The PDK used here is IHP SG13G2 with a modified .lib file: the timing, capacitance and power values were changed, while the .lef, .gds and wire RC files are unchanged. All results below are for the modified .lib, and differ from what the original PDK gives.

File: src/rtl/mem_bus_ctrl_if.sv
// Bus bundle between the CPU memory port, the RAM and the I/O pins of mem_bus_ctrl.
// The slave modport is the controller's view; master is the surrounding environment.
interface mem_bus_ctrl_if #(
  parameter int DATA_W = 16,
  parameter int ADDR_W = 9
);
  logic [1:0]        mem_cmd;
  logic [ADDR_W-1:0] mem_addr;
  logic [DATA_W-1:0] mem_wdata;
  logic [DATA_W-1:0] mem_rdata;
  logic              ready;
  logic              err;
  logic [ADDR_W-1:0] ram_addr;
  logic [DATA_W-1:0] ram_wdata;
  logic              ram_we;
  logic [DATA_W-1:0] ram_rdata;
  logic [DATA_W-1:0] sw_in;
  logic [DATA_W-1:0] led_out;

  modport slave (
    input  mem_cmd, mem_addr, mem_wdata, ram_rdata, sw_in,
    output mem_rdata, ready, err, ram_addr, ram_wdata, ram_we, led_out
  );

  modport master (
    output mem_cmd, mem_addr, mem_wdata, ram_rdata, sw_in,
    input  mem_rdata, ready, err, ram_addr, ram_wdata, ram_we, led_out
  );
endinterface

File: src/rtl/mem_bus_ctrl.sv
// Memory/I-O bus controller: latches a CPU request, waits out RAM read latency,
// decodes RAM / switch / LED windows and returns a one-cycle ready (plus err if unmapped).
module mem_bus_ctrl #(
  parameter int DATA_W      = 16,
  parameter int ADDR_W      = 9,
  parameter int WAIT_CYCLES = 1,
  parameter int IO_BASE     = 256
) (
  input logic           clk,
  input logic           reset,
  mem_bus_ctrl_if.slave bus
);

  localparam int CNT_W = ($clog2(WAIT_CYCLES + 1) > 1) ? $clog2(WAIT_CYCLES + 1) : 1;
  localparam logic [CNT_W-1:0]  WAIT_LOAD = CNT_W'(WAIT_CYCLES);
  localparam logic [ADDR_W-1:0] SW_ADDR   = ADDR_W'(IO_BASE);
  localparam logic [ADDR_W-1:0] LED_ADDR  = ADDR_W'(IO_BASE + 1);
  localparam logic [1:0]        CMD_READ  = 2'b01;
  localparam logic [1:0]        CMD_WRITE = 2'b10;

  typedef enum logic [1:0] {
    IDLE = 2'b00,
    BUSY = 2'b01,
    DONE = 2'b10
  } state_t;

  function automatic logic ram_hit(input logic [ADDR_W-1:0] a);
    return (a < SW_ADDR);
  endfunction

  // The switch is read-only and the LED latch write-only; the wrong direction is unmapped.
  function automatic logic unmapped(input logic [ADDR_W-1:0] a, input logic wr);
    return !(ram_hit(a) || ((a == SW_ADDR) && !wr) || ((a == LED_ADDR) && wr));
  endfunction

  state_t            state_q, state_d;
  logic              wr_q, wr_d;
  logic [ADDR_W-1:0] addr_q, addr_d;
  logic [DATA_W-1:0] wdata_q, wdata_d;
  logic [CNT_W-1:0]  cnt_q, cnt_d;
  logic [DATA_W-1:0] rdata_q, rdata_d;
  logic [DATA_W-1:0] led_q, led_d;
  logic              ready_q, ready_d;
  logic              err_q, err_d;
  logic              ram_we_q, ram_we_d;

  // State and output registers
  always_ff @(posedge clk or posedge reset) begin
    if (reset) begin
      state_q  <= IDLE;
      wr_q     <= 1'b0;
      addr_q   <= {ADDR_W{1'b0}};
      wdata_q  <= {DATA_W{1'b0}};
      cnt_q    <= {CNT_W{1'b0}};
      rdata_q  <= {DATA_W{1'b0}};
      led_q    <= {DATA_W{1'b0}};
      ready_q  <= 1'b0;
      err_q    <= 1'b0;
      ram_we_q <= 1'b0;
    end else begin
      state_q  <= state_d;
      wr_q     <= wr_d;
      addr_q   <= addr_d;
      wdata_q  <= wdata_d;
      cnt_q    <= cnt_d;
      rdata_q  <= rdata_d;
      led_q    <= led_d;
      ready_q  <= ready_d;
      err_q    <= err_d;
      ram_we_q <= ram_we_d;
    end
  end

  // Next-state, datapath and registered-output decode
  always_comb begin
    state_d = state_q;
    wr_d    = wr_q;
    addr_d  = addr_q;
    wdata_d = wdata_q;
    cnt_d   = cnt_q;
    rdata_d = rdata_q;
    led_d   = led_q;

    case (state_q)
      IDLE: begin
        if ((bus.mem_cmd == CMD_READ) || (bus.mem_cmd == CMD_WRITE)) begin
          wr_d    = (bus.mem_cmd == CMD_WRITE);
          addr_d  = bus.mem_addr;
          wdata_d = bus.mem_wdata;
          if ((bus.mem_cmd == CMD_READ) && ram_hit(bus.mem_addr)) begin
            cnt_d = WAIT_LOAD;
          end else begin
            cnt_d = {CNT_W{1'b0}};
          end
          state_d = BUSY;
        end else begin
          state_d = IDLE;
        end
      end
      BUSY: begin
        if (cnt_q != {CNT_W{1'b0}}) begin
          cnt_d   = cnt_q - CNT_W'(1);
          state_d = BUSY;
        end else begin
          if (!wr_q) begin
            if (ram_hit(addr_q)) begin
              rdata_d = bus.ram_rdata;
            end else if (!unmapped(addr_q, wr_q)) begin
              rdata_d = bus.sw_in;
            end else begin
              rdata_d = {DATA_W{1'b0}};
            end
          end else begin
            if (addr_q == LED_ADDR) begin
              led_d = wdata_q;
            end else begin
              led_d = led_q;
            end
          end
          state_d = DONE;
        end
      end
      DONE: begin
        state_d = IDLE;
      end
      default: begin
        state_d = IDLE;
      end
    endcase

    // Outputs are registered, so they are decoded from the next state.
    ready_d  = (state_d == DONE);
    err_d    = (state_d == DONE) && unmapped(addr_q, wr_q);
    ram_we_d = (state_d == BUSY) && wr_d && ram_hit(addr_d);
  end

  assign bus.mem_rdata = rdata_q;
  assign bus.ready     = ready_q;
  assign bus.err       = err_q;
  assign bus.ram_addr  = addr_q;
  assign bus.ram_wdata = wdata_q;
  assign bus.ram_we    = ram_we_q;
  assign bus.led_out   = led_q;

endmodule

File: src/flat_wrapper.sv
// flat-port wrapper written by rule: the top's interface ports become plain ports
module mem_bus_ctrl_flat 
#(
  parameter int DATA_W      = 16,
  parameter int ADDR_W      = 9,
  parameter int WAIT_CYCLES = 1,
  parameter int IO_BASE     = 256
)
  (clk, reset, bus_mem_cmd, bus_mem_addr, bus_mem_wdata, bus_ram_rdata, bus_sw_in, bus_mem_rdata, bus_ready, bus_err, bus_ram_addr, bus_ram_wdata, bus_ram_we, bus_led_out);
  mem_bus_ctrl_if #(.DATA_W(DATA_W), .ADDR_W(ADDR_W)) bus_i ();
  input logic clk;
  input logic reset;
  input wire logic [$bits(bus_i.mem_cmd)-1:0] bus_mem_cmd;
  input wire logic [$bits(bus_i.mem_addr)-1:0] bus_mem_addr;
  input wire logic [$bits(bus_i.mem_wdata)-1:0] bus_mem_wdata;
  input wire logic [$bits(bus_i.ram_rdata)-1:0] bus_ram_rdata;
  input wire logic [$bits(bus_i.sw_in)-1:0] bus_sw_in;
  output wire logic [$bits(bus_i.mem_rdata)-1:0] bus_mem_rdata;
  output wire logic [$bits(bus_i.ready)-1:0] bus_ready;
  output wire logic [$bits(bus_i.err)-1:0] bus_err;
  output wire logic [$bits(bus_i.ram_addr)-1:0] bus_ram_addr;
  output wire logic [$bits(bus_i.ram_wdata)-1:0] bus_ram_wdata;
  output wire logic [$bits(bus_i.ram_we)-1:0] bus_ram_we;
  output wire logic [$bits(bus_i.led_out)-1:0] bus_led_out;
  assign bus_i.mem_cmd = bus_mem_cmd;
  assign bus_i.mem_addr = bus_mem_addr;
  assign bus_i.mem_wdata = bus_mem_wdata;
  assign bus_i.ram_rdata = bus_ram_rdata;
  assign bus_i.sw_in = bus_sw_in;
  assign bus_mem_rdata = bus_i.mem_rdata;
  assign bus_ready = bus_i.ready;
  assign bus_err = bus_i.err;
  assign bus_ram_addr = bus_i.ram_addr;
  assign bus_ram_wdata = bus_i.ram_wdata;
  assign bus_ram_we = bus_i.ram_we;
  assign bus_led_out = bus_i.led_out;
  mem_bus_ctrl #(.DATA_W(DATA_W), .ADDR_W(ADDR_W), .WAIT_CYCLES(WAIT_CYCLES), .IO_BASE(IO_BASE)) u_core (.clk(clk), .reset(reset), .bus(bus_i));
endmodule
File: config.mk
export PLATFORM = ihp-sg13g2
export DESIGN_NAME = mem_bus_ctrl_flat
export DESIGN_NICKNAME = d
export VERILOG_FILES = /design/src/rtl/mem_bus_ctrl_if.sv /design/src/rtl/mem_bus_ctrl.sv /design/src/flat_wrapper.sv
export SDC_FILE = /design/constraint.sdc
export NUM_CORES = 1
export LEC_CHECK = 0
export ABC_AREA = 1
export BUFFER_PORTS_ARGS = -buffer_cell sg13g2_buf_2
export CORE_MARGIN = 20
export CORE_UTILIZATION = 53
export DETAILED_ROUTE_END_ITERATION = 6
export LIB_FILES = /design/modified/sg13g2_stdcell_typ_1p20V_25C.lib
export PLACE_DENSITY = 0.95
export SYNTH_ARGS = -nofsm -noshare
export SYNTH_HDL_FRONTEND = slang
export SYNTH_SLANG_ARGS = --single-unit
File: constraint.sdc
create_clock -name clk -period 2.3 [get_ports clk]
set_input_delay 0.46 -clock clk [delete_from_list [all_inputs] [get_ports clk]]
set_output_delay 0.46 -clock clk [all_outputs]
set_load 0.005 [all_outputs]
File: ihp-sg13g2_excerpts/config.mk
# Some lines of ihp-sg13g2/config.mk
# The design's config.mk overrides what is set with ?=.
export DONT_USE_CELLS += \
sg13g2_lgcp_1 \
sg13g2_sighold \
sg13g2_slgcp_1 \
sg13g2_dfrbp_2
export MIN_ROUTING_LAYER    ?= Metal2
export MAX_ROUTING_LAYER    ?= Metal5
File: ihp-sg13g2_excerpts/tech.lef
# Some lines of ihp-sg13g2/lef/sg13g2_tech.lef
LAYER Metal2
  TYPE ROUTING ;
  DIRECTION VERTICAL ;
  PITCH 0.48 ;
  WIDTH 0.20 ;
END Metal2
LAYER Metal3
  TYPE ROUTING ;
  DIRECTION HORIZONTAL ;
  PITCH 0.42 ;
  WIDTH 0.20 ;
END Metal3
LAYER Metal4
  TYPE ROUTING ;
  DIRECTION VERTICAL ;
  PITCH 0.48 ;
  WIDTH 0.20 ;
END Metal4
LAYER Metal5
  TYPE ROUTING ;
  DIRECTION HORIZONTAL ;
  PITCH 0.42 ;
  WIDTH 0.20 ;
END Metal5
# Some lines of ihp-sg13g2/lef/sg13g2_stdcell.lef
SITE CoreSite
  CLASS CORE ;
  SIZE 0.48 BY 3.78 ;
END CoreSite
File: ihp-sg13g2_excerpts/setRC.tcl
# Some lines of ihp-sg13g2/setRC.tcl
# Resistance in kohm and capacitance in pF, per um of wire. Final timing uses extracted values instead.
set_layer_rc -layer Metal2 -resistance 2.53519E-03 -capacitance 1.69121E-04
set_layer_rc -layer Metal3 -resistance 1.54329E-03 -capacitance 1.82832E-04
set_layer_rc -layer Metal4 -resistance 6.31424E-04 -capacitance 1.66454E-04
set_layer_rc -layer Metal5 -resistance 6.84051E-04 -capacitance 8.57431E-05
set_wire_rc -signal -resistance 2.07259E-03 -capacitance 1.73072E-04
set_wire_rc -clock -resistance 2.48603E-03 -capacitance 1.44812E-04
File: ihp-sg13g2_excerpts/modified/cells.lib
/* modified .lib: these are not the original PDK's values */
/* Excerpt of the modified library that the flow read. It holds, for a selection of cell families,
   the type with the most total area after synthesis (run 1). It also covers part of the worst setup
   path after layout (run 1). Delay tables are given for some arcs of that path, cut to the rows and
   columns near its slews and loads. Of an arc's conditions, only those that set its delay on the
   path are kept. Further tables are examples, with their first few index points only. Everything
   else is left out. */
/* /design/modified/sg13g2_stdcell_typ_1p20V_25C.lib (modified) */
library (sg13g2_stdcell_typ_1p20V_25C) {
  delay_model : table_lookup;
  capacitive_load_unit (1,pf);
  leakage_power_unit : "1pW";
  time_unit : "1ns";
  voltage_unit : "1V";
  nom_voltage : 1.2;
  power_lut_template (POWER_7x7ds1) {
    variable_1 : input_transition_time;
    variable_2 : total_output_net_capacitance;
  }
  lu_table_template (TIMING_DELAY_7x7ds1) {
    variable_1 : input_net_transition;
    variable_2 : total_output_net_capacitance;
  }
  power_lut_template (passive_POWER_7x1ds1) {
    variable_1 : input_transition_time;
  }
  cell (sg13g2_a21oi_1) {
    area : 9.072;
    cell_leakage_power : 113.332;
    pin (Y) {
      direction : "output";
      function : "!((A1*A2)+B1)";
      max_capacitance : 0.3;
      timing () {
        related_pin : "B1";
        timing_sense : negative_unate;
        timing_type : combinational;
        when : "(A1 * !A2)";
        cell_rise (TIMING_DELAY_7x7ds1) {
          index_1 ("0.0186, 0.0966");
          index_2 ("0.001, 0.0234");
          values ( \
            "0.0548722, 0.220574", \
            "0.088628, 0.264268" \
          );
        }
      }
    }
    pin (A1) {
      direction : "input";
      capacitance : 0.00226044;
    }
    pin (A2) {
      direction : "input";
      capacitance : 0.00228712;
    }
    pin (B1) {
      direction : "input";
      capacitance : 0.00215872;
    }
  }
  cell (sg13g2_and3_1) {
    area : 12.7008;
    cell_leakage_power : 90.9304;
    pin (X) {
      direction : "output";
      function : "(A*B*C)";
      max_capacitance : 0.3;
      timing () {
        related_pin : "A";
        timing_sense : positive_unate;
        timing_type : combinational;
        cell_rise (TIMING_DELAY_7x7ds1) {
          index_1 ("0.0186, 0.0966");
          index_2 ("0.001, 0.0234, 0.039");
          values ( \
            "0.0665263, 0.122476, 0.155009", \
            "0.090058, 0.146385, 0.179131" \
          );
        }
      }
    }
    pin (A) {
      direction : "input";
      capacitance : 0.00248501;
    }
    pin (B) {
      direction : "input";
      capacitance : 0.00246412;
    }
    pin (C) {
      direction : "input";
      capacitance : 0.00247203;
    }
  }
  cell (sg13g2_buf_1) {
    area : 7.2576;
    pin (X) {
      direction : "output";
      function : "A";
      max_capacitance : 0.3;
      timing () {
        related_pin : "A";
        timing_sense : positive_unate;
        timing_type : combinational;
        cell_rise (TIMING_DELAY_7x7ds1) {
          index_1 ("0.0186, 0.0966, 0.174");
          index_2 ("0.001, 0.0234, 0.039, 0.0648");
          values ( \
            "0.0636172, 0.147603, 0.20338, 0.295448", \
            "0.106207, 0.191012, 0.24688, 0.338803", \
            "0.132849, 0.218597, 0.274359, 0.366437" \
          );
        }
      }
    }
    pin (A) {
      direction : "input";
      capacitance : 0.00217285;
    }
  }
  cell (sg13g2_buf_4) {
    area : 14.5152;
    cell_leakage_power : 266.51;
    pin (X) {
      direction : "output";
      function : "A";
      max_capacitance : 1.2;
    }
    pin (A) {
      direction : "input";
      capacitance : 0.00355406;
    }
  }
  cell (sg13g2_dfrbpq_1) {
    area : 48.9888;
    cell_leakage_power : 398.202;
    pin (Q) {
      direction : "output";
      function : "IQ";
      max_capacitance : 0.3;
      timing () {
        related_pin : "CLK";
        timing_sense : non_unate;
        timing_type : rising_edge;
        cell_rise (TIMING_DELAY_7x7ds1) {
          index_1 ("0.0186, 0.0966");
          index_2 ("0.0234, 0.039");
          values ( \
            "0.252574, 0.301954", \
            "0.29606, 0.345573" \
          );
        }
      }
    }
    pin (CLK) {
      direction : "input";
      capacitance : 0.00240962;
      internal_power () {
        rise_power (passive_POWER_7x1ds1) {
          index_1 ("0.0186, 0.0966, 0.174");
          values ( \
            "0.0218727, 0.0211078, 0.0211601" \
          );
        }
      }
    }
    pin (D) {
      direction : "input";
      capacitance : 0.00123507;
    }
    pin (RESET_B) {
      direction : "input";
      capacitance : 0.00442539;
    }
    ff (IQ,IQN) {
      clear : "RESET_B'";
      clocked_on : "CLK";
      next_state : "D";
    }
  }
  cell (sg13g2_inv_1) {
    area : 5.4432;
    cell_leakage_power : 44.1022;
    pin (Y) {
      direction : "output";
      function : "!(A)";
      max_capacitance : 0.3;
      timing () {
        related_pin : "A";
        timing_sense : negative_unate;
        timing_type : combinational;
        cell_rise (TIMING_DELAY_7x7ds1) {
          index_1 ("0.0186, 0.0966");
          index_2 ("0.001, 0.0234, 0.039");
          values ( \
            "0.0172743, 0.0713134, 0.107635", \
            "0.0334601, 0.106998, 0.144767" \
          );
        }
      }
    }
    pin (A) {
      direction : "input";
      capacitance : 0.00237998;
    }
  }
  cell (sg13g2_mux2_1) {
    area : 18.144;
    cell_leakage_power : 201.998;
    pin (X) {
      direction : "output";
      function : "(!S*A0)+(S*A1)";
      max_capacitance : 0.3;
      timing () {
        related_pin : "A0";
        timing_sense : positive_unate;
        timing_type : combinational;
        cell_rise (TIMING_DELAY_7x7ds1) {
          index_1 ("0.0186, 0.0966");
          index_2 ("0.001, 0.0234");
          values ( \
            "0.0800954, 0.151691", \
            "0.1161, 0.188033" \
          );
        }
      }
      internal_power () {
        related_pin : "S";
        rise_power (POWER_7x7ds1) {
          index_1 ("0.0186, 0.0966, 0.174");
          index_2 ("0.001, 0.0234");
          values ( \
            "0.0131613, 0.0137132", \
            "0.0130289, 0.0135528", \
            "0.0129836, 0.0134049" \
          );
        }
      }
    }
    pin (A0) {
      direction : "input";
      capacitance : 0.00186297;
    }
    pin (A1) {
      direction : "input";
      capacitance : 0.00193269;
    }
    pin (S) {
      direction : "input";
      capacitance : 0.00338371;
    }
  }
  cell (sg13g2_nand2_1) {
    area : 7.2576;
    cell_leakage_power : 83.683;
    pin (Y) {
      direction : "output";
      function : "!(A*B)";
      max_capacitance : 0.3;
      timing () {
        related_pin : "A";
        timing_sense : negative_unate;
        timing_type : combinational;
        cell_fall (TIMING_DELAY_7x7ds1) {
          index_1 ("0.0186, 0.0966, 0.174");
          index_2 ("0.001, 0.0234");
          values ( \
            "0.0367821, 0.151453", \
            "0.0645761, 0.202031", \
            "0.0802427, 0.245462" \
          );
        }
      }
      timing () {
        related_pin : "B";
        timing_sense : negative_unate;
        timing_type : combinational;
        cell_rise (TIMING_DELAY_7x7ds1) {
          index_1 ("0.0186, 0.0966, 0.174");
          index_2 ("0.001, 0.0234");
          values ( \
            "0.0323045, 0.110089", \
            "0.0637287, 0.162837", \
            "0.0804442, 0.205082" \
          );
        }
      }
      internal_power () {
        related_pin : "B";
        rise_power (POWER_7x7ds1) {
          index_1 ("0.0186, 0.0966, 0.174");
          index_2 ("0.001, 0.0234, 0.039");
          values ( \
            "0.0025895, 0.00278536, 0.0027526", \
            "0.00238699, 0.00260465, 0.00261155", \
            "0.00254143, 0.00252279, 0.00257205" \
          );
        }
      }
    }
    pin (A) {
      direction : "input";
      capacitance : 0.00253962;
    }
    pin (B) {
      direction : "input";
      capacitance : 0.00262075;
    }
  }
  cell (sg13g2_nor2_1) {
    area : 7.2576;
    cell_leakage_power : 76.2896;
    pin (Y) {
      direction : "output";
      function : "!(A+B)";
      max_capacitance : 0.3;
      timing () {
        related_pin : "A";
        timing_sense : negative_unate;
        timing_type : combinational;
        cell_fall (TIMING_DELAY_7x7ds1) {
          index_1 ("0.0186, 0.0966, 0.174, 0.3294");
          index_2 ("0.001, 0.0234, 0.039");
          values ( \
            "0.0319367, 0.0973576, 0.141296", \
            "0.0653246, 0.156524, 0.203738", \
            "0.0844714, 0.201479, 0.256605", \
            "0.110097, 0.269303, 0.3395" \
          );
        }
      }
    }
    pin (A) {
      direction : "input";
      capacitance : 0.00215888;
    }
    pin (B) {
      direction : "input";
      capacitance : 0.00207253;
    }
  }
  cell (sg13g2_o21ai_1) {
    area : 9.072;
    cell_leakage_power : 79.7832;
    pin (Y) {
      direction : "output";
      function : "!((A1+A2)*B1)";
      max_capacitance : 0.3;
      timing () {
        related_pin : "A1";
        timing_sense : negative_unate;
        timing_type : combinational;
        cell_rise (TIMING_DELAY_7x7ds1) {
          index_1 ("0.0186, 0.0966, 0.174");
          index_2 ("0.001, 0.0234");
          values ( \
            "0.0835519, 0.279534", \
            "0.119185, 0.32004", \
            "0.142355, 0.354706" \
          );
        }
      }
    }
    pin (A1) {
      direction : "input";
      capacitance : 0.00249495;
    }
    pin (A2) {
      direction : "input";
      capacitance : 0.00247204;
    }
    pin (B1) {
      direction : "input";
      capacitance : 0.00237513;
    }
  }
  cell (sg13g2_xnor2_1) {
    area : 14.5152;
    cell_leakage_power : 124.651;
    pin (Y) {
      direction : "output";
      function : "!(A^B)";
      max_capacitance : 0.3;
      timing () {
        related_pin : "A";
        timing_sense : non_unate;
        timing_type : combinational;
        cell_rise (TIMING_DELAY_7x7ds1) {
          index_1 ("0.0186, 0.0966, 0.174");
          index_2 ("0.001, 0.0234");
          values ( \
            "0.0402531, 0.137947", \
            "0.060634, 0.161751", \
            "0.0732949, 0.182312" \
          );
        }
      }
    }
    pin (A) {
      direction : "input";
      capacitance : 0.00550935;
    }
    pin (B) {
      direction : "input";
      capacitance : 0.00498654;
    }
  }
}
Results with the modified .lib:
* Yosys cells after proc, flatten, opt, wreduce, memory -nomap -nowiden *
Index checks and enable logic that the tools add are counted.

word-level totals
  register bits after elaboration = 64
  word-level logic and storage cells = 54
  input port bits = 61

operators by class
  multiplexer cells = 13
  bitwise logic cells = 2
  order comparisons = 3
  reduce and logical (&&, ||, !) cells = 17
  equality and inequality tests = 8
  $add $sub $neg = 1

operators with widths
  kind                                                  number
  2-to-1 mux 16 bit                                     2
  < comparator 9 bit (second input constant)            3
  equality test 9 bit (second input constant)           2
  2-to-1 mux 9 bit                                      2
  equality test 2 x 1 -> 1 bit (second input constant)  3
  logical AND 1 bit                                     6
  2-to-1 mux 1 bit                                      6
  equality test 2 bit (second input constant)           2
  one-hot mux 2 bit (2 select lines)                    1
  AND reduction 2 bit                                   2
  AND reduction 4 bit                                   1
  logical OR 1 bit                                      3
  AND reduction 3 bit                                   1
  zero test 1 bit                                       2
  zero test 2 bit                                       1
  2-to-1 mux 2 bit                                      1
  != test 2 x 1 -> 1 bit (second input constant)        1
  inverter 1 bit                                        2
  one-hot mux 1 bit (2 select lines)                    1
  nonzero test 2 bit                                    1
  subtractor 1 bit (second input constant)              1

* Logic depth before layout (Yosys ltp) *
Gate-level depths: netlist (run 1).

  depth after elaboration = 7
  mapped depth = 8
  mapped depth without buffers = 7

* Worst setup path before layout (run 1) *
No wires, ideal clock.

  path kind = input to register
  start = in bus_mem_cmd[0]
  end = reg u_core.addr_q[0] (netlist: u_core.bus.ram_addr[0])
  library setup time = 0.139 ns
  path slack = 1.100 ns
  data required time = 2.161 ns
  stages on the path = 5
  arrival time = 1.060 ns
  path through = xor2_1 > nand2_1 > buf_4 > buf_2 > mux2_1

between the ends
  cells in the longest elaborated chain, start to end = 4
  elaborated cells between the ends (all ways) = 5
  classes of those cells = 2 x eq/ne; 2 x mux; 1 x reduce/logical

RTL lines
  item                                                                 line                text
  from (decl)                                                          flat_wrapper.sv:13  input wire logic [$bits(bus_i.mem_cmd)-1:0] bus_mem_cmd;
  equality test 2 x 1 -> 1 bit or equality test 2 bit (tied branches)  mem_bus_ctrl.sv:86  if ((bus.mem_cmd == CMD_READ) || (bus.mem_cmd == CMD_WRITE)) begin
  logical OR 1 bit *                                                   mem_bus_ctrl.sv:86
  2-to-1 mux 9 bit *                                                   mem_bus_ctrl.sv:86
  2-to-1 mux 9 bit *                                                   mem_bus_ctrl.sv:84  case (state_q)
  to (signal assigned)                                                 mem_bus_ctrl.sv:52  addr_q <= {ADDR_W{1'b0}};
  to (signal assigned)                                                 mem_bus_ctrl.sv:63  addr_q <= addr_d;
  to (decl)                                                            mem_bus_ctrl.sv:38  logic [ADDR_W-1:0] addr_q, addr_d;

Every way passes the cells marked *; elsewhere a longest branch is shown, timed or not.
A chain may end at the register's enable or synchronous reset.

* Final worst setup path (run 1) *
  start = reg u_core.addr_q[8] (netlist: u_core.bus.ram_addr[8])
  end = reg u_core.rdata_q[5] (netlist: u_core.bus.mem_rdata[5])

between the ends
  cells in the longest elaborated chain, start to end = 6
  elaborated cells between the ends (all ways) = 9
  classes of those cells = 1 x order compare; 2 x eq/ne; 2 x mux; 4 x reduce/logical

RTL lines
  item                                                                        line                 text
  parallel branches: the longest is 5 deep, another holds < comparator 9 bit  --
  2-to-1 mux 16 bit *                                                         mem_bus_ctrl.sv:106  if (ram_hit(addr_q)) begin
  to (signal assigned)                                                        mem_bus_ctrl.sv:55   rdata_q <= {DATA_W{1'b0}};
  to (signal assigned)                                                        mem_bus_ctrl.sv:66   rdata_q <= rdata_d;
  to (decl)                                                                   mem_bus_ctrl.sv:41   logic [DATA_W-1:0] rdata_q, rdata_d;

Every way passes the cells marked *.

* The excerpt's cells in the synthesized netlist (run 1) *
cells by type
  library cell                   number  area of all instances (µm²)
  dfrbpq_1                       63      3,086.3
  nand2_1                        102     740.3
  mux2_1                         23      417.3
  nor2_1                         32      232.2
  a21oi_1                        18      163.3
  inv_1                          16      87.1
  buf_4                          5       72.6
  and3_1                         4       50.8
  buf_1                          5       36.3
  o21ai_1                        3       27.2
  xnor2_1                        1       14.5
  types not in the excerpt (12)  21      217.7
  total                          293     5,145.6

* Worst setup path after layout (run 1), arc by arc *
With extracted wires. A load is pins plus wire; the timer also models wire resistance, so a delay can differ from the table's value at that load.

start of the path
  path kind = register to register
  clock arrival at the launching flip-flop = 0.4231 ns

arc by arc
  library cell  pins      edge in and out  input wire delay (ns)  input transition (ns)  fanout  load (pF)  arc delay (ns)
  dfrbpq_1      CLK to Q  rise to rise     0.0000                 0.0416                 8       0.0289     0.2827
  buf_1         A to X    rise to rise     0.0002                 0.1400                 6       0.0174     0.1834
  buf_1         A to X    rise to rise     0.0002                 0.1025                 4       0.0139     0.1569
  buf_1         A to X    rise to rise     0.0002                 0.0844                 8       0.0234     0.1842
  buf_1         A to X    rise to rise     0.0001                 0.1304                 8       0.0237     0.2041
  nor2_1        A to Y    rise to fall     0.0002                 0.1322                 1       0.0028     0.0824
  a21oi_1       B1 to Y   fall to rise     0.0000                 0.0516                 1       0.0036     0.0886
  nor2_1        A to Y    rise to fall     0.0000                 0.0751                 1       0.0028     0.0630
  nand2_1       B to Y    fall to rise     0.0000                 0.0452                 1       0.0046     0.0568
  nand2_1       A to Y    rise to fall     0.0000                 0.0583                 1       0.0024     0.0586

end of the path
  arrival time = 1.7848 ns
  data required time = 2.5910 ns
  path slack = 0.8062 ns

Results with the modified .lib:
==> tab_implementation.tex, run 1 <==
\begin{tabular}{lr}
\hline
Metric & Value \\
\hline
\multicolumn{2}{l}{\textbf{Critical path}} \\
CP Data Required Time & 2.59 ns \\
Beginning of the worst register-to-register path & u\_core.bus.ram\_addr[8] \\
Worst EP arrival & 1.78 ns \\
FF-to-FF setup slack & 0.81 ns \\
Crit path launch type & flip-flop \\
Endpoint class of the critical path & flip-flop \\
Crit Path Max Fanout & 8 \\
Worst setup startpoint & u\_core.bus.ram\_addr[8] \\
Setup Crit Path Kind & flip-flop to flip-flop \\
\multicolumn{2}{l}{\textbf{Final layout}} \\
Net count, final & 508 \\
Area growth, synth to finish & 29.9\% \\
Fraction of final layout cells with drive strength greater than 1 & 31.8\% \\
Register Area & 3090 um\^{}2 \\
Combined area of the multi-input logic cells & 1810 um\^{}2 \\
Count of filler cells inserted in the layout & 437 \\
Number of antenna diodes & 0 \\
Final cell count without fillers & 446 \\
\multicolumn{2}{l}{\textbf{Timing}} \\
Transition time at the pin with the least slew margin & 0.282 ns \\
Number of max-slew violations in the final report & 0 \\
Worst slack on hold paths & 0.247 ns \\
Time the final worst path needs with I/O delays and setup & 1.49 ns \\
Final worst clock skew & 0.00251 ns \\
Finish-stage setup viols & 0 \\
Post-route fraction of the period consumed by the critical path & 64.9\% \\
Setup TNS & 0 ns \\
Fmax achieved & 669 MHz \\
Final Hold Violating Endpoints & 0 \\
Max-fanout violation count & 1 \\
Worst slew margin relative to its limit & 88.8\% \\
Setup repair after global routing missed its margin & no \\
\multicolumn{2}{l}{\textbf{Min path}} \\
Startpoint of the tightest hold check path & bus\_mem\_addr[3] \\
Class of the tightest hold or removal check & primary input to flip-flop \\
\multicolumn{2}{l}{\textbf{Outcome}} \\
Outcome & complete, but fails checks \\
Violated checks & max-fanout violations \\
\multicolumn{2}{l}{\textbf{Global routing}} \\
Largest net degree at the start of global routing & 17 \\
First-pass GRT wire length & 17000 um \\
Global-route usage over all layers & 8.13\% \\
Global-route congestion overflow total & 0 \\
Number of antenna violations at the first check in global routing & 0 \\
Number of global-route vias before repair & 2452 \\
\multicolumn{2}{l}{\textbf{Pwr}} \\
Max rail drop VDD & 10.9 mV \\
PwrDens & 968 nW/um\^{}2 \\
Lkg Pwr & 0.171 uW \\
\multicolumn{2}{l}{\textbf{Clock tree}} \\
Clock root buffer & sg13g2\_buf\_4 \\
Number of buffers inserted to repair setup after CTS & 0 \\
Number of hold-repair buffers added at the cts stage & 0 \\
Clock buffers created by TritonCTS & 17 \\
Clk pin slew, worst setup/hold paths & 0.04 ns \\
Buffer levels on the longest clock path & 2 \\
Htree depth & 4 \\
Post-CTS Resized & 0 \\
CTS tree & done \\
Clock latency on the worst-skew pair & 0.42 ns \\
\# clock sinks & 63 \\
\multicolumn{2}{l}{\textbf{Placement}} \\
Number of input and output port buffers inserted & 120 \\
Final weighted congestion of routability-driven global placement & 0.553 \\
Placed wire-length estimate & 9150 um \\
Cell count after placement & 428 \\
\multicolumn{2}{l}{\textbf{Logic synthesis}} \\
Mean cell area of the mapped netlist & 17.6 um\^{}2 \\
Number of warnings reported in the yosys synthesis log & 1 \\
Count of unique library cells instantiated by Yosys & 23 \\
Post-Synthesis Cells & 293 \\
Sequential share of the synthesized area & 60.0\% \\
Flops \& latches, synth & 63 \\
Post-synthesis cell area & 5150 um\^{}2 \\
Syn Nets & 354 \\
\multicolumn{2}{l}{\textbf{Floorplanning}} \\
Die Footprint & 19200 um\^{}2 \\
Starting density of the core & 55.6\% \\
Die Height & 139 um \\
Floorplan Core Area & 9250 um\^{}2 \\
FP Rows & 25 \\
Die span in x & 139 um \\
Number of top-level design ports & 121 \\
Inserted tap cell count & 0 \\
\multicolumn{2}{l}{\textbf{Route}} \\
Final routed wirelength across all metal layers & 11200 um \\
Overall via count from detail\_route & 2383 \\
Routed length per instance & 25.0 um \\
\# DRC & 0 \\
Vias per Instance & 5.34 \\
First DRT Iteration DRCs & 139 \\
Post-route antenna net violation count & 0 \\
Detailed-routing iteration count for the pre-antenna-repair pass & 4 \\
\multicolumn{2}{l}{\textbf{Run}} \\
Reported max-cap violation count & 0 \\
\hline
\end{tabular}
-- final cells by class --
cell class | instances | share of cell area (%)
Sequential cell | 63 | 46.2
Timing Repair Buffer | 149 | 19.4
Multi-Input combinational cell | 199 | 27.0
Clock buffer | 18 | 6.00
Inverter | 17 | 1.41
-- worst max-delay path, cell delays in order (launching register included) --
cell	delay [ns]
sg13g2_dfrbpq_1	0.28
sg13g2_buf_1	0.18
sg13g2_buf_1	0.16
sg13g2_buf_1	0.18
sg13g2_buf_1	0.20
sg13g2_nor2_1	0.08
sg13g2_a21oi_1	0.09
sg13g2_nor2_1	0.06
sg13g2_nand2_1	0.06
sg13g2_nand2_1	0.06
-- cell usage after synthesis, drive strengths merged --
| cell | number | area (um^2) |
|---|---|---|
| xor2 | 1 | 14.5 |
| and3 | 4 | 50.8 |
| nand3 | 2 | 18.1 |
| buf | 14 | 160 |
| dfrbpq | 63 | 3090 |
| a21oi | 18 | 163 |
| nand2b | 2 | 23.6 |
| xnor2 | 1 | 14.5 |
| mux2 | 23 | 417 |
| nor2b | 6 | 54.4 |
| nand2 | 103 | 751 |
| nor3 | 1 | 9.07 |
| nor2 | 33 | 243 |
| and2 | 2 | 18.1 |
| o21ai | 3 | 27.2 |
| inv | 17 | 94.3 |
-- worst paths after layout --
path	endpoint	cells past startpoint
max in group asynchronous	u_core.bus.mem_rdata[11]	4
worst min-delay path	u_core.bus.ram_addr[3]	2
worst max register to register	u_core.bus.mem_rdata[5]	9
worst max-delay path	u_core.bus.mem_rdata[5]	9
worst min register to register	u_core.bus.led_out[10]	2
min in group asynchronous	u_core.bus.led_out[0]	2
-- state kept, by name (all words and copies together) (netlist names) --
name                  count
u_core.state_q            1
u_core.bus.ready          1
u_core.bus.led_out       16
u_core.bus.ram_addr       9
u_core.bus.ram_wdata     16
u_core.bus.err            1
u_core.cnt_q              1
u_core.bus.ram_we         1
u_core.bus.mem_rdata     16
u_core.wr_q               1
-- layer usage --
metal   part of all wire (%)  vias up  track usage, %  routed length, um
Metal2                    60     1046            23.0               6720
Metal5                     0        -               0                  0
Metal1                     -     1279               -                  -
Metal3                    38       58            10.9               4210
Metal4                   1.9        0           0.145                215
-- cell families (layout without fill, tap and decap cells) --
logic type,count (synthesis),in the layout,synth area share [%]
AOI/OAI and AO/OA,21,21,3.70
and+or+nand+nor,153,153,22.7
muxes,23,23,8.11
buffers and inverters,31,184,4.94
xor gates and xnor gates,2,2,0.564
DFF,63,63,60.0
-- power breakdown --
| group | switching (uW) | internal (uW) | total, uW |
|---|---|---|---|
| logic | 391 | 770 | 1160 |
| registers | 154 | 3960 | 4110 |
| clock network | 266 | 932 | 1200 |
| total | 811 | 5660 | 6470 |
-- per-stage QoR --
step	power (uW)	util, %	instance area, um^2	setup WS [ns]
global placement	5270	67.9	6290	0.784
finish	6470	72.3	6690	0.806
global route	6670	72.3	6690	0.563
detailed placement	5320	67.9	6290	0.711
CTS	6500	72.3	6690	0.804
floorplan	4720	-	5150	0.780
-- cell usage in the layout, fill, tap and decap left out --
cell / count
sg13g2_buf_2: 121
sg13g2_nand2_1: 102
sg13g2_dfrbpq_1: 63
sg13g2_nor2_1: 32
sg13g2_buf_1: 29
sg13g2_mux2_1: 23
sg13g2_a21oi_1: 18
sg13g2_inv_1: 16
sg13g2_buf_8: 16
sg13g2_nor2b_1: 6
sg13g2_and3_1: 4
sg13g2_o21ai_1: 3
sg13g2_and2_1: 2
sg13g2_nand3_1: 2
sg13g2_xnor2_1: 1
sg13g2_inv_2: 1
sg13g2_nand2_2: 1
sg13g2_nor2_2: 1
sg13g2_nand2b_2: 1
sg13g2_xor2_1: 1
sg13g2_nor3_1: 1
sg13g2_nand2b_1: 1
sg13g2_buf_4: 1
(Power assumes the default switching activity.)
==> run 2: changes to the inputs <==
--- a/config.mk
+++ b/config.mk
@@ -8,10 +8,10 @@
 export ABC_AREA = 1
 export BUFFER_PORTS_ARGS = -buffer_cell sg13g2_buf_2
 export CORE_MARGIN = 20
-export CORE_UTILIZATION = 53
+export CORE_UTILIZATION = 50
 export DETAILED_ROUTE_END_ITERATION = 6
 export LIB_FILES = /design/modified/sg13g2_stdcell_typ_1p20V_25C.lib
-export PLACE_DENSITY = 0.95
+export PLACE_DENSITY = 0.91
 export SYNTH_ARGS = -nofsm -noshare
 export SYNTH_HDL_FRONTEND = slang
 export SYNTH_SLANG_ARGS = --single-unit
==> constraint.sdc (replaced) <==
create_clock -name clk -period 1.4 [get_ports clk]
set_input_delay 0.28 -clock clk [delete_from_list [all_inputs] [get_ports clk]]
set_output_delay 0.28 -clock clk [all_outputs]
set_load 0.005 [all_outputs]
Results with the modified .lib:
==> run 2 against run 1 <==
The flow still finishes with violations (max-fanout violations). Wire length up 2.4%. Sequential cell count unchanged. Global-route usage down 0.31 points. First-iteration DRC count down 25%. Non-clock buffer count up 9. Worst hold slack worse by 0.18 ns. Cell area up 1.7%. Clock power up 65%. Sequential share of layout area down 0.78 points. Register-to-register slack worse by 0.65 ns. Largest cell class unchanged.
==> tab_implementation.tex, run 2 (synthesis gave the netlist of run 1 again) <==
\begin{tabular}{lr}
\hline
Metric & Value \\
\hline
\multicolumn{2}{l}{\textbf{Critical path}} \\
Category of cells accounting for the largest share of critical-path delay & buffers and inverters \\
Cell-by-cell trace of the critical path & buf\_2, buf\_8, buf\_2 \\
Beginning of the worst register-to-register path & u\_core.bus.ready \\
Endpoint class of the critical path & output port \\
Setup Crit Path Kind & flip-flop to output port \\
R2R depth & 8 \\
Crit Path Max Fanout & 8 \\
Endpoint of the lowest-slack register-to-register path & u\_core.bus.mem\_rdata[10] \\
Crit-path most repeated cell & sg13g2\_buf\_2 \\
FF-to-FF setup slack & 0.16 ns \\
Slowest stage delay, CP & 0.21 ns \\
CP Data Required Time & 1.12 ns \\
Worst EP arrival & 1.04 ns \\
Crit path launch type & flip-flop \\
Slowest cell on the critical path & sg13g2\_dfrbpq\_1 \\
Worst path buffer plus inverter count & 3 \\
\multicolumn{2}{l}{\textbf{Floorplanning}} \\
Inserted tap cell count & 0 \\
Die Footprint & 20000 um\^{}2 \\
Number of top-level design ports & 121 \\
Starting density of the core & 51.7\% \\
FP Rows & 26 \\
Floorplan Core Area & 9950 um\^{}2 \\
Die Height & 141 um \\
Die span in x & 141 um \\
\multicolumn{2}{l}{\textbf{Timing}} \\
Final Hold Violating Endpoints & 0 \\
Setup repair after global routing missed its margin & no \\
Setup TNS & 0 ns \\
Final worst slack & 0.0808 ns \\
Finish-stage setup viols & 0 \\
Time the final worst path needs with I/O delays and setup & 1.32 ns \\
Max-fanout violation count & 1 \\
Transition time at the pin with the least slew margin & 0.279 ns \\
Post-route fraction of the period consumed by the critical path & 94.2\% \\
Number of max-slew violations in the final report & 0 \\
Worst slew margin relative to its limit & 88.9\% \\
Fmax achieved & 758 MHz \\
Final worst clock skew & 0.00568 ns \\
\multicolumn{2}{l}{\textbf{Route}} \\
Metal2 routed wirelength after detailed routing & 7480 um \\
Wire length on Metal4 & 131 um \\
\# DRC & 0 \\
Routed length per instance & 25.1 um \\
Top Layer Used & Metal5 \\
Metal3 wire len & 3790 um \\
Detailed-routing iteration count for the pre-antenna-repair pass & 4 \\
Vias per Instance & 5.27 \\
Post-route antenna net violation count & 0 \\
Final routed wirelength across all metal layers & 11400 um \\
First DRT Iteration DRCs & 104 \\
Overall via count from detail\_route & 2397 \\
\multicolumn{2}{l}{\textbf{Placement}} \\
Final weighted congestion of routability-driven global placement & 0.532 \\
Post-DP Area & 6350 um\^{}2 \\
Number of input and output port buffers inserted & 120 \\
Placed wire-length estimate & 9330 um \\
Worst Setup Slack post-DPL & 0.0783 ns \\
\multicolumn{2}{l}{\textbf{Pwr}} \\
Sequential Power Share & 62.9\% \\
Lkg Pwr & 0.204 uW \\
Clock Power Share & 18.4\% \\
Internal power & 9370 uW \\
Combinational power share & 18.7\% \\
Max rail drop VDD & 12.7 mV \\
PwrDens & 1580 nW/um\^{}2 \\
Power dissipated by switching net loads & 1360 uW \\
Switching power share of the total & 12.7\% \\
Total chip power & 10700 uW \\
\multicolumn{2}{l}{\textbf{Final layout}} \\
Count of filler cells inserted in the layout & 478 \\
Post-route cell area & 6800 um\^{}2 \\
Fraction of final layout cells with drive strength greater than 1 & 33.0\% \\
Area growth, synth to finish & 32.2\% \\
Net count, final & 517 \\
Combined area of the multi-input logic cells & 1810 um\^{}2 \\
Number of antenna diodes & 0 \\
Most common cell after layout, fill and taps aside & sg13g2\_buf\_2 \\
Most frequent cells in the layout & 126 x sg13g2\_buf\_2, 102 x sg13g2\_nand2\_1, 63 x sg13g2\_dfrbpq\_1, 32 x sg13g2\_nor2\_1, 30 x sg13g2\_buf\_1 \\
Register Area & 3090 um\^{}2 \\
\multicolumn{2}{l}{\textbf{Min path}} \\
Startpoint of the tightest hold check path & bus\_mem\_wdata[5] \\
Class of the tightest hold or removal check & primary input to flip-flop \\
Worst hold endpoint & u\_core.bus.ram\_wdata[5] \\
Hold Path Stages & 2 \\
\multicolumn{2}{l}{\textbf{Clock tree}} \\
CTS tree & done \\
Buffer levels on the longest clock path & 2 \\
Clock root buffer & sg13g2\_buf\_4 \\
Clk pin slew, worst setup/hold paths & 0.04 ns \\
Clock latency on the worst-skew pair & 0.42 ns \\
\# clock sinks & 63 \\
Htree depth & 4 \\
Number of hold-repair buffers added at the cts stage & 0 \\
Clock buffers created by TritonCTS & 17 \\
\multicolumn{2}{l}{\textbf{Global routing}} \\
First-pass GRT wire length & 16700 um \\
Largest net degree at the start of global routing & 17 \\
Number of global-route vias before repair & 2404 \\
Global-route congestion overflow total & 0 \\
Number of antenna violations at the first check in global routing & 0 \\
Global-route usage over all layers & 7.82\% \\
\multicolumn{2}{l}{\textbf{Outcome}} \\
Violated checks & max-fanout violations \\
Outcome & complete, but fails checks \\
\multicolumn{2}{l}{\textbf{Run}} \\
Reported max-cap violation count & 0 \\
\hline
\end{tabular}
[run 2: per-stage QoR]
stage | hold WS [ns] | util, % | instances
2_1_floorplan | 0.298 | - | 293
3_3_place_gp | 0.323 | 63.8 | 434
3_5_place_dp | 0.326 | 63.8 | 434
4_1_cts | 0.0554 | 67.9 | 452
5_1_grt | 0.0341 | 68.3 | 455
6_report | 0.0704 | 68.3 | 455
[run 2: per-layer routing]
metal   global-route usage, %  vias to the layer above
Metal2                   23.7                     1059
Metal1                      -                     1302
Metal5                      0                        -
Metal4                      0                        2
Metal3                   9.47                       34
[run 2: power by group through the flow]
stage	registers (uW)	logic (uW)	clock network, uW
floorplan	6770	987	0
global placement	6790	1920	0
detailed placement	6820	1970	0
CTS	6750	1990	2000
global route	6800	2160	2070
finish	6750	2000	1980
[run 2: how the worst max path moves through the flow]
stage | start | end | slack [ns] | cells past startpoint
2_1_floorplan | reset | u_core.bus.err | 0.06 | 1
3_3_place_gp | u_core.bus.ready | u_core.bus.led_out[14] | 0.14 | 7
3_5_place_dp | u_core.bus.ready | u_core.bus.led_out[9] | 0.08 | 7
4_1_cts | u_core.bus.ram_addr[8] | bus_ram_addr[8] | 0.02 | 3
5_1_grt | u_core.bus.ram_addr[8] | bus_ram_addr[8] | 0.01 | 3
6_report | u_core.bus.ram_addr[8] | bus_ram_addr[8] | 0.08 | 3
[run 2: worst reg2reg max path, stage by stage, from the launching register on]
cell and delay [ns]:
sg13g2_dfrbpq_1 0.23, sg13g2_inv_2 0.04, sg13g2_nand2_2 0.07, sg13g2_nor2_2 0.14
sg13g2_nand2b_2 0.12, sg13g2_buf_1 0.19, sg13g2_buf_1 0.17, sg13g2_nand2_1 0.06
sg13g2_nand2_1 0.07
[run 2: final cells by class]
type | instances | area share (%)
flip-flops and latches | 63 | 45.4
multi-input cells | 199 | 26.5
repair buffers | 158 | 20.8
clock buffers | 18 | 5.90
inverters | 17 | 1.39
[run 2: timing repair]
action / 4_1_cts / 5_1_grt
endpoints found under the setup margin: 1 / 10
pin swaps: 0 / 1
setup buffers: 0 / 3
gates cloned: 0 / 0
gates resized for setup: 1 / 1
==> run 3: changes to the inputs <==
--- a/config.mk
+++ b/config.mk
@@ -10,6 +10,7 @@
 export CORE_MARGIN = 20
 export CORE_UTILIZATION = 50
 export DETAILED_ROUTE_END_ITERATION = 6
+export HOLD_SLACK_MARGIN = 0.1
 export LIB_FILES = /design/modified/sg13g2_stdcell_typ_1p20V_25C.lib
 export PLACE_DENSITY = 0.91
 export SYNTH_ARGS = -nofsm -noshare
Results with the modified .lib:
==> run 3 against run 2 <==
The run still ends with max-fanout violations unresolved. Via count up 5.9%. Count of clock-buffer cells in the layout unchanged. Final cell count up 5.5%. Clock power about the same. Critical path type unchanged.
==> tab_implementation.tex, run 3 (synthesis gave the netlist of run 1 again) <==
\begin{tabular}{lr}
\hline
Metric & Value \\
\hline
\multicolumn{2}{l}{\textbf{Outcome}} \\
Outcome & complete, but fails checks \\
Violated checks & max-fanout violations \\
\multicolumn{2}{l}{\textbf{Final layout}} \\
Area growth, synth to finish & 39.9\% \\
Most common cell after layout, fill and taps aside & sg13g2\_buf\_2 \\
Final cell count without fillers & 480 \\
Net count, final & 542 \\
Most frequent cells in the layout & 126 x sg13g2\_buf\_2, 102 x sg13g2\_nand2\_1, 63 x sg13g2\_dfrbpq\_1, 32 x sg13g2\_nor2\_1, 31 x sg13g2\_buf\_1 \\
Fraction of final layout cells with drive strength greater than 1 & 31.3\% \\
Number of antenna diodes & 0 \\
Count of filler cells inserted in the layout & 432 \\
Final core utilization & 72.3\% \\
\multicolumn{2}{l}{\textbf{Min path}} \\
Class of the tightest hold or removal check & primary input to flip-flop \\
Worst hold endpoint & u\_core.wr\_q \\
Startpoint of the tightest hold check path & bus\_mem\_cmd[1] \\
Hold Path Stages & 3 \\
\multicolumn{2}{l}{\textbf{Placement}} \\
Final weighted congestion of routability-driven global placement & 0.532 \\
Placed wire-length estimate & 9330 um \\
Cell count after placement & 434 \\
Number of input and output port buffers inserted & 120 \\
\multicolumn{2}{l}{\textbf{Timing}} \\
Final Hold Violating Endpoints & 0 \\
Final worst clock skew & 0.00714 ns \\
Worst slack on hold paths & 0.130 ns \\
Fmax achieved & 741 MHz \\
Worst slew margin relative to its limit & 88.9\% \\
Max-fanout violation count & 1 \\
Time the final worst path needs with I/O delays and setup & 1.35 ns \\
Post-route fraction of the period consumed by the critical path & 96.5\% \\
Number of max-slew violations in the final report & 0 \\
Finish-stage setup viols & 0 \\
Transition time at the pin with the least slew margin & 0.278 ns \\
\multicolumn{2}{l}{\textbf{Critical path}} \\
CP Data Required Time & 1.12 ns \\
Endpoint of the lowest-slack register-to-register path & u\_core.bus.led\_out[7] \\
Slowest stage delay, CP & 0.23 ns \\
Worst EP arrival & 1.07 ns \\
Endpoint class of the critical path & output port \\
Crit path launch type & flip-flop \\
Beginning of the worst register-to-register path & u\_core.bus.ram\_addr[3] \\
FF-to-FF setup slack & 0.14 ns \\
R2R depth & 6 \\
Setup Crit Path Kind & flip-flop to output port \\
Cell-by-cell trace of the critical path & buf\_2, buf\_8, buf\_2 \\
Crit-path most repeated cell & sg13g2\_buf\_2 \\
Slowest cell on the critical path & sg13g2\_dfrbpq\_1 \\
Crit Path Max Fanout & 8 \\
\multicolumn{2}{l}{\textbf{Pwr}} \\
Total chip power & 10800 uW \\
Lkg Pwr & 0.193 uW \\
Max rail drop VDD & 12.7 mV \\
PwrDens & 1500 nW/um\^{}2 \\
\multicolumn{2}{l}{\textbf{Clock tree}} \\
Clock root buffer & sg13g2\_buf\_4 \\
Clk pin slew, worst setup/hold paths & 0.04 ns \\
Clock latency on the worst-skew pair & 0.43 ns \\
\# clock sinks & 63 \\
Clock buffers created by TritonCTS & 17 \\
Htree depth & 4 \\
CTS tree & done \\
Buffer levels on the longest clock path & 2 \\
\multicolumn{2}{l}{\textbf{Floorplanning}} \\
Die span in x & 141 um \\
Inserted tap cell count & 0 \\
Number of top-level design ports & 121 \\
Die Height & 141 um \\
Starting density of the core & 51.7\% \\
Die Footprint & 20000 um\^{}2 \\
FP Rows & 26 \\
Floorplan Core Area & 9950 um\^{}2 \\
\multicolumn{2}{l}{\textbf{Global routing}} \\
Largest net degree at the start of global routing & 17 \\
Number of global-route vias before repair & 2506 \\
Global-route usage over all layers & 8.32\% \\
First-pass GRT wire length & 17700 um \\
Number of antenna violations at the first check in global routing & 0 \\
Global-route congestion overflow total & 0 \\
\multicolumn{2}{l}{\textbf{Run}} \\
Reported max-cap violation count & 0 \\
\multicolumn{2}{l}{\textbf{Route}} \\
Final routed wirelength across all metal layers & 12200 um \\
Detailed-routing iteration count for the pre-antenna-repair pass & 4 \\
First DRT Iteration DRCs & 113 \\
Routed length per instance & 25.5 um \\
\# DRC & 0 \\
Post-route antenna net violation count & 0 \\
Overall via count from detail\_route & 2538 \\
Vias per Instance & 5.29 \\
\hline
\end{tabular}
-- run 3: cell count changes in the layout (fill, tap and decap cells not counted), sizes merged --
cell and change:
buf +1, dlygate4sd3 +24
-- run 3: stage by stage --
stage	setup TNS, ns	worst slack [ns]	area, um^2
final	0	0.0497	7200
after global routing	-0.000370	-0.000370	7200
after CTS	0	0.0194	7150
after detailed placement	0	0.0783	6350
after global placement	0	0.143	6350
after floorplan	0	0.0604	5150
-- run 3: metal layers --
metal   vias to the layer above  wire, um  global-route usage, %
Metal1                     1347         -                      -
Metal2                     1139      8100                   25.6
Metal3                       50      3900                   9.79
Metal4                        2       210                      0
Metal5                        -        19                      0
-- run 3: worst max-delay path by stage --
stage	slack, ns	startpoint	end	cells after the start
floorplan	0.06	reset	u_core.bus.err	1
detailed placement	0.08	u_core.bus.ready	u_core.bus.led_out[9]	7
finish	0.05	u_core.bus.ram_addr[8]	bus_ram_addr[8]	3
global placement	0.14	u_core.bus.ready	u_core.bus.led_out[14]	7
CTS	0.02	u_core.bus.ram_addr[8]	bus_ram_addr[8]	3
global route	-0.0004	u_core.bus.ram_addr[8]	bus_ram_addr[8]	3
-- run 3: final cells by class --
class | count | area [um^2] | area share [%]
sequential | 63 | 3090 | 42.9
timing repair buffer | 183 | 1810 | 25.2
inverter | 17 | 94.3 | 1.31
clock buffer | 18 | 401 | 5.57
multi-input combinational | 199 | 1810 | 25.1
-- run 3: timing repair --
item / CTS / global route
hold buffers: 24 / 0
endpoints found under the hold margin: 24 / 0
endpoints found under the setup margin: 1 / 11
gates resized for setup: 1 / 1
pin swaps: 0 / 1
setup buffers: 0 / 4
-- run 3: power breakdown --
| part | switching [uW] | internal (uW) |
|---|---|---|
| combinational | 687 | 1400 |
| clock | 452 | 1530 |
| sequential | 260 | 6500 |
| total | 1400 | 9430 |
-- run 3: worst max-delay path: cells and delay by family (launching register included) --
kind	cells	cell delay, ns
DFF	1	0.23
buffers and inverters	3	0.42
